[src/rtl/disk_bridge.sv]
// CPU data-bus slave for NUM_CH sector-buffered disk units: pass-through buffer access,
// blocking command FSM and status register. Optional WAIT timeout: DISK_BRIDGE_TIMEOUT_EN.
module disk_bridge #(
    parameter int BUF_AW      = 9,
    parameter int NUM_CH      = 2,
    parameter int TIMEOUT_CYC = 1000000
) (
    input  logic                 clk,
    input  logic                 rst,
    input  logic                 STB,
    input  logic                 WE,
    input  logic [31:0]          ADDR,
    input  logic [31:0]          DAT_I,
    output logic [31:0]          DAT_O,
    output logic                 ACK,
    output logic [BUF_AW-1:0]    buf_addr,
    output logic [31:0]          buf_wdata,
    output logic [NUM_CH-1:0]    buf_we,
    input  logic [NUM_CH*32-1:0] buf_rdata,
    output logic [27:0]          cmd_lba,
    output logic [NUM_CH-1:0]    wr_start,
    output logic [NUM_CH-1:0]    rd_start,
    input  logic [NUM_CH-1:0]    op_done
);

    localparam int CH_W = $clog2(NUM_CH);

    typedef enum logic [1:0] {S_IDLE, S_ISSUE, S_WAIT, S_DONE} state_t;
    typedef enum logic [1:0] {RG_BUF, RG_CMD, RG_STAT, RG_UNMAP} region_t;

    state_t          state, state_nx;
    region_t         region;
    logic [CH_W-1:0] buf_idx;
    logic [CH_W-1:0] cmd_ch;
    logic [31:0]     cmd_q;
    logic [31:0]     status;
    logic            err_q;
    logic            to_bit;
    logic            tmo_hit;
    logic            new_ch_ok;
    logic            cmd_wr;
    logic            accept;
    logic            bad_cmd;
    logic            stat_wr;
    logic            unused_addr;

    assign region      = region_t'(ADDR[BUF_AW+1:BUF_AW]);
    assign buf_idx     = ADDR[BUF_AW+2 +: CH_W];
    assign unused_addr = ^ADDR[31:BUF_AW+2+CH_W];
    assign buf_addr    = ADDR[BUF_AW-1:0];
    assign buf_wdata   = DAT_I;
    assign cmd_lba     = cmd_q[27:0];
    assign cmd_ch      = cmd_q[28 +: CH_W];

    assign new_ch_ok = int'(DAT_I[30:28]) < NUM_CH;
    assign cmd_wr    = STB && WE && (region == RG_CMD);
    assign accept    = (state == S_IDLE) && cmd_wr && new_ch_ok;
    assign bad_cmd   = (state == S_IDLE) && cmd_wr && !new_ch_ok;
    assign stat_wr   = STB && WE && (region == RG_STAT);

    assign status = {state != S_IDLE, err_q, to_bit, cmd_q[31], 25'b0, cmd_q[30:28]};

    always_ff @(posedge clk) begin
        if (rst) begin
            state <= S_IDLE;
        end else begin
            state <= state_nx;
        end
    end

    // A fault (bad channel or timeout) outranks a same-cycle status clear.
    always_ff @(posedge clk) begin
        if (rst) begin
            cmd_q <= '0;
            err_q <= 1'b0;
        end else begin
            if (accept) begin
                cmd_q <= DAT_I;
            end
            if (accept || stat_wr) begin
                err_q <= 1'b0;
            end
            if (bad_cmd || tmo_hit) begin
                err_q <= 1'b1;
            end
        end
    end

`ifdef DISK_BRIDGE_TIMEOUT_EN
    logic [31:0] wait_cnt;
    logic        wait_armed;
    logic        to_q;

    // The first WAIT cycle only clears the counter; counting starts the cycle after.
    always_ff @(posedge clk) begin
        if (rst || state != S_WAIT) begin
            wait_cnt   <= '0;
            wait_armed <= 1'b0;
        end else if (!wait_armed) begin
            wait_cnt   <= '0;
            wait_armed <= 1'b1;
        end else begin
            wait_cnt <= wait_cnt + 32'd1;
        end
    end

    assign tmo_hit = (state == S_WAIT) && wait_armed && !op_done[cmd_ch]
                     && (wait_cnt == 32'(TIMEOUT_CYC - 1));

    always_ff @(posedge clk) begin
        if (rst) begin
            to_q <= 1'b0;
        end else begin
            if (accept || stat_wr) begin
                to_q <= 1'b0;
            end
            if (tmo_hit) begin
                to_q <= 1'b1;
            end
        end
    end

    assign to_bit = to_q;
`else
    assign tmo_hit = 1'b0;
    assign to_bit  = 1'b0;
`endif

    always_comb begin
        state_nx = state;
        wr_start = '0;
        rd_start = '0;
        case (state)
            S_IDLE: begin
                if (accept) begin
                    state_nx = S_ISSUE;
                end
            end
            S_ISSUE: begin
                if (!rst) begin
                    if (cmd_q[31]) begin
                        wr_start[cmd_ch] = 1'b1;
                    end else begin
                        rd_start[cmd_ch] = 1'b1;
                    end
                end
                state_nx = S_WAIT;
            end
            S_WAIT: begin
                if (op_done[cmd_ch] || tmo_hit) begin
                    state_nx = S_DONE;
                end
            end
            default: state_nx = S_IDLE;
        endcase
    end

    always_comb begin
        DAT_O  = '0;
        ACK    = 1'b0;
        buf_we = '0;
        case (region)
            RG_BUF: begin
                ACK = STB;
                for (int unsigned k = 0; k < NUM_CH; k++) begin
                    if (32'(buf_idx) == k) begin
                        DAT_O     = buf_rdata[32*k +: 32];
                        buf_we[k] = STB && WE;
                    end
                end
            end
            RG_CMD: begin
                DAT_O = cmd_q;
                if (!WE) begin
                    ACK = STB;
                end else if (state == S_IDLE) begin
                    ACK = STB && !new_ch_ok;
                end else if (state == S_DONE) begin
                    ACK = STB && !rst;
                end
            end
            RG_STAT: begin
                DAT_O = status;
                ACK   = STB;
            end
            default: ACK = STB;
        endcase
    end

endmodule

[config.mk]
export PLATFORM = ihp-sg13g2
export DESIGN_NAME = disk_bridge
export DESIGN_NICKNAME = d
export VERILOG_FILES = /design/src/rtl/disk_bridge.sv
export SDC_FILE = /design/constraint.sdc
export NUM_CORES = 1
export LEC_CHECK = 0
export CAP_MARGIN = 20
export CORE_MARGIN = 24
export CORE_UTILIZATION = 36
export DETAILED_ROUTE_END_ITERATION = 6
export DONT_BUFFER_PORTS = 1
export PLACE_DENSITY = 0.61
export SYNTH_ARGS = -nofsm -noshare
export SYNTH_HDL_FRONTEND = slang
export SYNTH_SLANG_ARGS = --single-unit
[constraint.sdc]
create_clock -name clk -period 3 [get_ports clk]
set_clock_uncertainty 0.1 [all_clocks]
set_input_delay 0.3 -clock clk [delete_from_list [all_inputs] [get_ports clk]]
set_output_delay 0.3 -clock clk [all_outputs]
set_load 0.1 [all_outputs]
==> results of run 1 <==
-- flip-flops by register name, indices dropped and copies added (netlist names) --
name   count
cmd_q     32
err_q      1
state      2
-- stage by stage --
| stage | area [µm²] | worst slack, ns | std cells | util (%) |
|---|---|---|---|---|
| 6_report | 5240 | 1.21 | 387 | 36.5 |
| 5_1_grt | 5240 | 1.12 | 387 | 36.5 |
| 4_1_cts | 5240 | 1.19 | 387 | 36.5 |
| 3_5_place_dp | 5080 | 1.28 | 373 | 35.4 |
| 3_3_place_gp | 5080 | 1.29 | 373 | 35.4 |
| 2_1_floorplan | 5660 | 0.671 | 427 | - |
-- final timing paths --
kind / slack (ns) / depth (start not counted) / start / to
setup reg to reg: 1.41 / 6 / state[0]$_SDFFE_PP0P_ / cmd_q[20]$_SDFFE_PP0P_
hold / removal: 0.02 / 1 / rst / cmd_q[17]$_SDFFE_PP0P_
setup / recovery: 1.21 / 4 / cmd_q[8]$_SDFFE_PP0P_ / DAT_O[8]
hold reg to reg: 0.18 / 1 / cmd_q[29]$_SDFFE_PP0P_ / cmd_q[29]$_SDFFE_PP0P_
-- where the power goes --
part	total [mW]	internal [mW]	switching, mW
combinational	0.164	0.0444	0.120
clock	0.237	0.115	0.121
sequential	0.645	0.634	0.0108
-- layout make-up --
cell class | count | area share, %
multi-input cells | 256 | 52.9
flip-flops and latches | 35 | 32.7
repair buffers | 45 | 6.27
tie cells | 35 | 4.85
clock buffers | 9 | 2.49
clock inverters | 5 | 0.520
inverters | 2 | 0.208
-- layout by cell type, fill, tap and decap left out --
master / instances
buf_1: 44
nand2_1: 40
o21ai_1: 37
dfrbpq_1: 35
tiehi: 35
mux2_1: 34
nand2b_1: 33
nor2_1: 31
nand2_2: 30
a21oi_2: 30
buf_4: 9
inv_1: 7
nor4_1: 6
a21oi_1: 3
nand4_1: 3
and2_1: 3
nand3b_1: 2
nor2b_2: 1
nor4_2: 1
and4_1: 1
xnor2_1: 1
buf_2: 1
-- critical path, cell delays in order, from the launching register on --
cell      delay, ns
dfrbpq_1       0.50
nand2b_1       0.18
o21ai_1        0.05
nor2_1         0.07
buf_1          0.36
-- routing by layer --
metal   vias up  track usage (%)  share of wire (%)
Metal1     1192                -                  -
Metal2      982             14.7                 55
Metal3        8             9.59                 45
Metal4        0           0.0311               0.25
Metal5        -                0                  0
-- cells by family after synthesis --
| kind of cell | share of synthesized area (%) |
|---|---|
| simple gates | 24.8 |
| buf+inv | 17.0 |
| compound gates | 14.7 |
| flops | 31.7 |
| mux | 11.4 |
| xor+xnor | 0.268 |
| other cells | 0.134 |
==> results.toml, run 1 <==
[clock_tree]
clk_path_buf_depth = 2
clock-sinks = 35
clk_pin_slew_ns = 0.05
clk_latency_ns = 0.22
numCtsBuffers = 9
htreeDepth = 3
cts_setup_buffers = 0
cts-hold-fix-buffers = 0
cts_root_buffer = "buf_4"
cts.repair.resized = 0
cts_tree = "done"

[finish]
area_delta_synth_final_pct = -3.28
num-fill-cells = 972
seqCellArea_um2 = 1710
final_net_count = 518
multi_input_area_um2 = 2770
diodes = 0
final_layout_size_suffix_gt1_share_pct = 18.6

[detailed_routing]
vias = 2182
wl_mm = 13.1
metal3WireLength_mm = 5.87
drt-metal2-wl_mm = 7.23
dr.pass1.iters = 4
wl_per_cell_um = 33.9
post-route-drc-count = 0
drt_iter0_markers = 80
vias_per_cell = 5.64
postRouteAntennaNets = 0
wl_metal4_um = 33

[pwr]
power.density_nw_per_um2 = 200
total_power_mw = 1.05
vdd_drop_max_mv = 1.79
p_leak_nw = 579

[grt]
grt_pass1_vias = 2277
grt_max_degree = 63
antenna_found_initial = 0
grt-ovfl-total = 0
grt_pass1_wl_mm = 18.4
grt_usage_pct = 5.93

[sta]
post-route-period-util_pct = 59.6
maxSlewViolCount = 0
slew_headroom_pct = 65.5
holdWs_ns = 0.0238
finalSetupTns_ns = 0
worstMarginPinSlew_ns = 0.866
setup_viol = 0
drv_fanout = 0
period_minus_slack_ns = 1.79
hold_viol_final = 0
rsz0062_at_grt = "false"
timing.fmax_mhz = 560

[placed_design]
hpwl_mm = 10.8
portBuffers = 0
gp_congestion = 0.625

[die]
taps = 0
die_x_um = 171
die_h_um = 171
rows = 31
die-area_um2 = 29100
io_pins = 242
initial_core_util_pct = 37.7
core_um2 = 14300

[yosys]
synthTopCellsByArea = "dfrbpq_1 32%, buf_1 12%, mux2_1 11%, a21oi_2 8.0%, o21ai_1 6.2%"
synthCells = 393
synthFlopType = "dfrbpq_1"
synth_common_cells = "86 x buf_1, 40 x nand2_1, 37 x o21ai_1"
syn_area_per_cell_um2 = 13.8
yosysWarnings = 1
yosysMostFrequentCell = "buf_1"
synth_area_um2 = 5410
synth.distinct_cells = 24
synth_top_area_cell = "dfrbpq_1"
synth_top_cell_area_share_pct = 31.7
ys_seq_elements = 35
synth-seq-area-share_pct = 31.7

[critical_path]
endpoint_kind = "output port"
crit_required_ns = 2.60
arrival_ns = 1.39
critPathKind = "reg2out"
cp_max_fo = 3
startpoint_type = "register"

[worst_hold_path]
worst_hold_path_type = "in2reg"

[flow_run]
maxCapViolCount = 0

[status]
outcome = "completed"
Power figures use the tool's default switching activity.
==> run 2: changes to the inputs <==
==> constraint.sdc (replaced) <==
create_clock -name clk -period 1.9 [get_ports clk]
set_clock_uncertainty 0.1 [all_clocks]
set_input_delay 0.19 -clock clk [delete_from_list [all_inputs] [get_ports clk]]
set_output_delay 0.19 -clock clk [all_outputs]
set_load 0.1 [all_outputs]
==> run 2 against run 1 <==
  * Critical path type is now reg2reg
  * Count of clock-buffer cells in the layout unchanged
  * Worst setup slack got worse by 1.0 ns
  * Highest routed layer unchanged
  * Clock power increased by 58%
  * Final area increased by 16%
  * Largest power group unchanged
==> results.toml, run 2 (synthesized netlist as in run 1, its figures left out) <==
[placed_design]
portBuffers = 0
gp_congestion = 0.605
hpwl_mm = 11.5
placed_area_um2 = 5380
pre_cts_ws_ns = 0.473
place_inst = 405

[finish]
largest_register_ffs = 32
num-fill-cells = 901
area_delta_synth_final_pct = 12.6
mostFrequentLayoutCell = "buf_1"
largest_register = "cmd_q"
multi_input_area_um2 = 2790
reg_top3 = "cmd_q x32, state x2, err_q x1"
final_cell_mix = "54 x buf_1, 40 x nand2_1, 37 x o21ai_1"
diodes = 0
utilization_pct = 42.5
final_layout_size_suffix_gt1_share_pct = 22.1
stdcell_area_um2 = 6100
layout.cells.non_filler = 456
seqCellArea_um2 = 1710
final_net_count = 587

[sta]
drv_fanout = 0
setup_viol = 0
rsz0062_at_grt = "false"
slew_headroom_pct = 81.3
hold_viol_final = 0
worstMarginPinSlew_ns = 0.470
timing.fmax_mhz = 580
finalSetupTns_ns = 0
post-route-period-util_pct = 90.7
period_minus_slack_ns = 1.72
maxSlewViolCount = 0
fin_ws_ns = 0.177
holdWs_ns = 0.0525

[detailed_routing]
wl_mm = 14.7
post-route-drc-count = 0
vias = 2559
dr.pass1.iters = 4
wl_metal4_um = 375
wl_per_cell_um = 32.3
vias_per_cell = 5.61
postRouteAntennaNets = 0
drt-metal2-wl_mm = 7.92
drt_iter0_markers = 107
metal3WireLength_mm = 6.43

[worst_hold_path]
worst_hold_path_type = "in2reg"
whs_path_depth = 3

[clock_tree]
clk_latency_ns = 0.23
clock-sinks = 35
clk_path_buf_depth = 2
cts_tree = "done"
clk_pin_slew_ns = 0.04
htreeDepth = 3
numCtsBuffers = 9
cts_root_buffer = "buf_4"

[critical_path]
r2r_cells = 6
crit_required_ns = 1.91
cp_max_fo = 8
arrival_ns = 1.74
startpoint_type = "register"
critPathKind = "reg2reg"
endpoint_kind = "register"

[status]
outcome = "completed"

[grt]
grt_pass1_wl_mm = 20.8
grt-ovfl-total = 0
antenna_found_initial = 0
grt_max_degree = 63
grt_pass1_vias = 2694
grt_usage_pct = 6.69

[pwr]
power.density_nw_per_um2 = 283
p_leak_nw = 545
vdd_drop_max_mv = 3.63
total_power_mw = 1.72

[die]
die-area_um2 = 29100
die_h_um = 171
io_pins = 242
die_x_um = 171
initial_core_util_pct = 37.7
taps = 0
rows = 31
core_um2 = 14300

[flow_run]
maxCapViolCount = 0
[run 2: cell count changes in the layout (fill, tap and decap cells not counted), sizes merged]
cell	previous run	this run
buf	54	91
dlygate4sd3	0	32
[run 2: layout make-up]
class / count / area share (%)
Clock buffer: 9 / 2.14
Multi-Input combinational cell: 256 / 45.8
Timing Repair Buffer: 114 / 19.2
Clock inverter: 5 / 0.446
Sequential cell: 35 / 28.1
Inverter: 2 / 0.179
Tie cell: 35 / 4.17
[run 2: worst max-delay path: stages, from the launching register on]
cell and delay, ns:
dfrbpq_1 0.24, nor4_2 0.17, and4_1 0.38, buf_1 0.21, nand2_2 0.08, a21oi_2 0.06, dlygate4sd3_1 0.37
[run 2: worst paths after layout]
check | startpoint | endpoint | slack, ns
setup reg to reg | state[0]$_SDFFE_PP0P_ | cmd_q[2]$_SDFFE_PP0P_ | 0.18
hold / removal | STB | err_q$_SDFFE_PP0P_ | 0.05
setup / recovery | state[0]$_SDFFE_PP0P_ | cmd_q[2]$_SDFFE_PP0P_ | 0.18
hold reg to reg | cmd_q[30]$_SDFFE_PP0P_ | cmd_q[30]$_SDFFE_PP0P_ | 0.18
[run 2: power breakdown]
part | switching [mW] | internal [mW]
combinational | 0.230 | 0.115
clock | 0.193 | 0.182
sequential | 0.00179 | 1.00
total | 0.425 | 1.30
[run 2: layer usage]
layer,vias to the layer above,global-route usage (%),part of all wire (%)
Metal1,1336,-,-
Metal2,1178,16.6,54
Metal3,45,10.5,44
Metal4,0,0.404,2.5
Metal5,-,0,0
[run 2: what timing repair did]
action	in CTS	in global routing
hold buffers	32	0
resized for setup	0	0
setup buffers	0	0
hold endpoints to repair	33	0
==> run 3: changes to the inputs <==
--- a/config.mk
+++ b/config.mk
@@ -11,6 +11,7 @@
 export DETAILED_ROUTE_END_ITERATION = 6
 export DONT_BUFFER_PORTS = 1
 export PLACE_DENSITY = 0.61
+export SKIP_LAST_GASP = 1
 export SYNTH_ARGS = -nofsm -noshare
 export SYNTH_HDL_FRONTEND = slang
 export SYNTH_SLANG_ARGS = --single-unit
==> constraint.sdc (replaced) <==
create_clock -name clk -period 1.9 [get_ports clk]
set_clock_uncertainty 0.1 [all_clocks]
set_input_delay 0.095 -clock clk [delete_from_list [all_inputs] [get_ports clk]]
set_output_delay 0.095 -clock clk [all_outputs]
set_load 0.1 [all_outputs]
==> run 3 against run 2 <==
  * Worst setup slack lost 0.011 ns
  * Die area is the same
  * Clock power shrank 2%
  * Critical path depth grew 1
  * Non-clock buffer count grew 4
  * Combinational power shrank 1%
  * Register-to-register slack is essentially flat
  * Core utilization grew 0.15 points
  * Cell count grew 0.88%
==> results.toml, run 3 (synthesized netlist as in run 1, its figures left out) <==
[status]
outcome = "completed"

[pwr]
vdd_drop_max_mv = 4.19
total_power_mw = 1.71
p_leak_nw = 542
power.density_nw_per_um2 = 280

[detailed_routing]
highest_layer = "Metal4"
wl_mm = 14.2
vias_per_cell = 5.49
drt_iter0_markers = 82
postRouteAntennaNets = 0
dr.pass1.iters = 4
wl_metal4_um = 90
drt-metal2-wl_mm = 7.73
metal3WireLength_mm = 6.35
vias = 2527
post-route-drc-count = 0
wl_per_cell_um = 30.8

[clock_tree]
cts_setup_buffers = 0
cts_root_buffer = "buf_4"
cts_tree = "done"
clock-sinks = 35
htreeDepth = 3
clk_path_buf_depth = 2
clk_pin_slew_ns = 0.04
numCtsBuffers = 9
clk_latency_ns = 0.23

[grt]
grt_pass1_vias = 2641
antenna_found_initial = 0
grt-ovfl-total = 0
grt_max_degree = 63
grt_usage_pct = 6.42
grt_pass1_wl_mm = 20.3

[sta]
finalSetupTns_ns = 0
slew_headroom_pct = 81.4
fin_ws_ns = 0.166
drv_fanout = 0
hold_viol_final = 0
rsz0062_at_grt = "false"
timing.fmax_mhz = 577
period_minus_slack_ns = 1.73
setup_viol = 0
maxSlewViolCount = 0
worstMarginPinSlew_ns = 0.466
holdWs_ns = 0.0165
post-route-period-util_pct = 91.3

[finish]
final_cell_mix = "74 x buf_1, 40 x nand2_1, 37 x o21ai_1"
mostFrequentLayoutCell = "buf_1"
reg_top3 = "cmd_q x32, state x2, err_q x1"
diodes = 0
final_layout_size_suffix_gt1_share_pct = 18.0
largest_register = "cmd_q"
num-fill-cells = 908
area_delta_synth_final_pct = 13.0
largest_register_ffs = 32
final_net_count = 591
layout.cells.non_filler = 460

[die]
die_h_um = 171
initial_core_util_pct = 37.7
rows = 31
die_x_um = 171
core_um2 = 14300
die-area_um2 = 29100
taps = 0
io_pins = 242

[critical_path]
crit_required_ns = 1.91
critPathKind = "reg2reg"
endpoint_kind = "register"
reg2reg_from = "state[1]$_SDFFE_PP0P_"
r2r-end = "err_q$_SDFFE_PP0P_"
cp_max_fo = 8
r2r_cells = 7
startpoint_type = "register"
arrival_ns = 1.74
r2r_slack_ns = 0.17

[placed_design]
place_inst = 407
gp_congestion = 0.586
portBuffers = 0
pre_cts_ws_ns = 0.470
hpwl_mm = 11.3

[worst_hold_path]
worst_hold_path_type = "in2reg"
min_to = "state[0]$_SDFFE_PP0P_"
whs_path_depth = 3
min_from = "op_done[1]"

[flow_run]
maxCapViolCount = 0
-- run 3: cell count changes in the layout (fill, tap and decap cells not counted) --
cell and delta:
buf_2 -19, nor2_1 -1, buf_8 +1, nor2_2 +1, nor4_2 -1, buf_1 +20, dlygate4sd3_1 +2, nor4_1 +1
-- run 3: what timing repair did --
item / CTS / global route
endpoints found under the setup margin: 0 / 1
gates resized for setup: 0 / 1
endpoints found under the hold margin: 35 / 0
hold buffers: 34 / 0
-- run 3: report_power, final --
group	total [mW]	switching, mW	internal, mW
logic	0.340	0.227	0.113
registers	1.00	0.00205	1.00
clock network	0.368	0.186	0.181
total	1.71	0.415	1.30
-- run 3: final cells by class --
class	instances	area (µm²)	area share [%]
clock inverters	5	27.2	0.445
flip-flops and latches	35	1710	28.0
tie cells	35	254	4.15
repair buffers	118	1200	19.6
clock buffers	9	131	2.13
multi-input cells	256	2790	45.5
inverters	2	10.9	0.178
-- run 3: layer usage --
| metal | up-vias | global-route usage (%) |
|---|---|---|
| Metal1 | 1343 | - |
| Metal3 | 22 | 10.2 |
| Metal5 | - | 0 |
| Metal2 | 1162 | 16.1 |
| Metal4 | 0 | 0.0311 |
-- run 3: per-stage QoR --
step / util [%] / cell area (µm²)
5_1_grt: 42.7 / 6120
3_5_place_dp: 37.4 / 5370
4_1_cts: 42.4 / 6080
3_3_place_gp: 37.4 / 5370
6_report: 42.7 / 6120
2_1_floorplan: - / 5670
-- run 3: worst max path at each step --
stage,end,slack (ns),startpoint,depth (start not counted)
6_report,err_q$_SDFFE_PP0P_,0.17,state[1]$_SDFFE_PP0P_,7
5_1_grt,err_q$_SDFFE_PP0P_,0.03,state[1]$_SDFFE_PP0P_,7
4_1_cts,err_q$_SDFFE_PP0P_,0.12,state[1]$_SDFFE_PP0P_,7
3_5_place_dp,cmd_q[7]$_SDFFE_PP0P_,0.47,state[0]$_SDFFE_PP0P_,6
3_3_place_gp,cmd_q[7]$_SDFFE_PP0P_,0.49,state[0]$_SDFFE_PP0P_,6
2_1_floorplan,buf_we[0],0.04,ADDR[11],3
-- run 3: worst max-delay path, cell delays in order (launching register included) --
cell and delay [ns]:
dfrbpq_1 0.18, buf_1 0.15, nor2_2 0.10, nand4_1 0.12
dlygate4sd3_1 0.41, mux2_1 0.12, dlygate4sd3_1 0.38, nor2_1 0.05
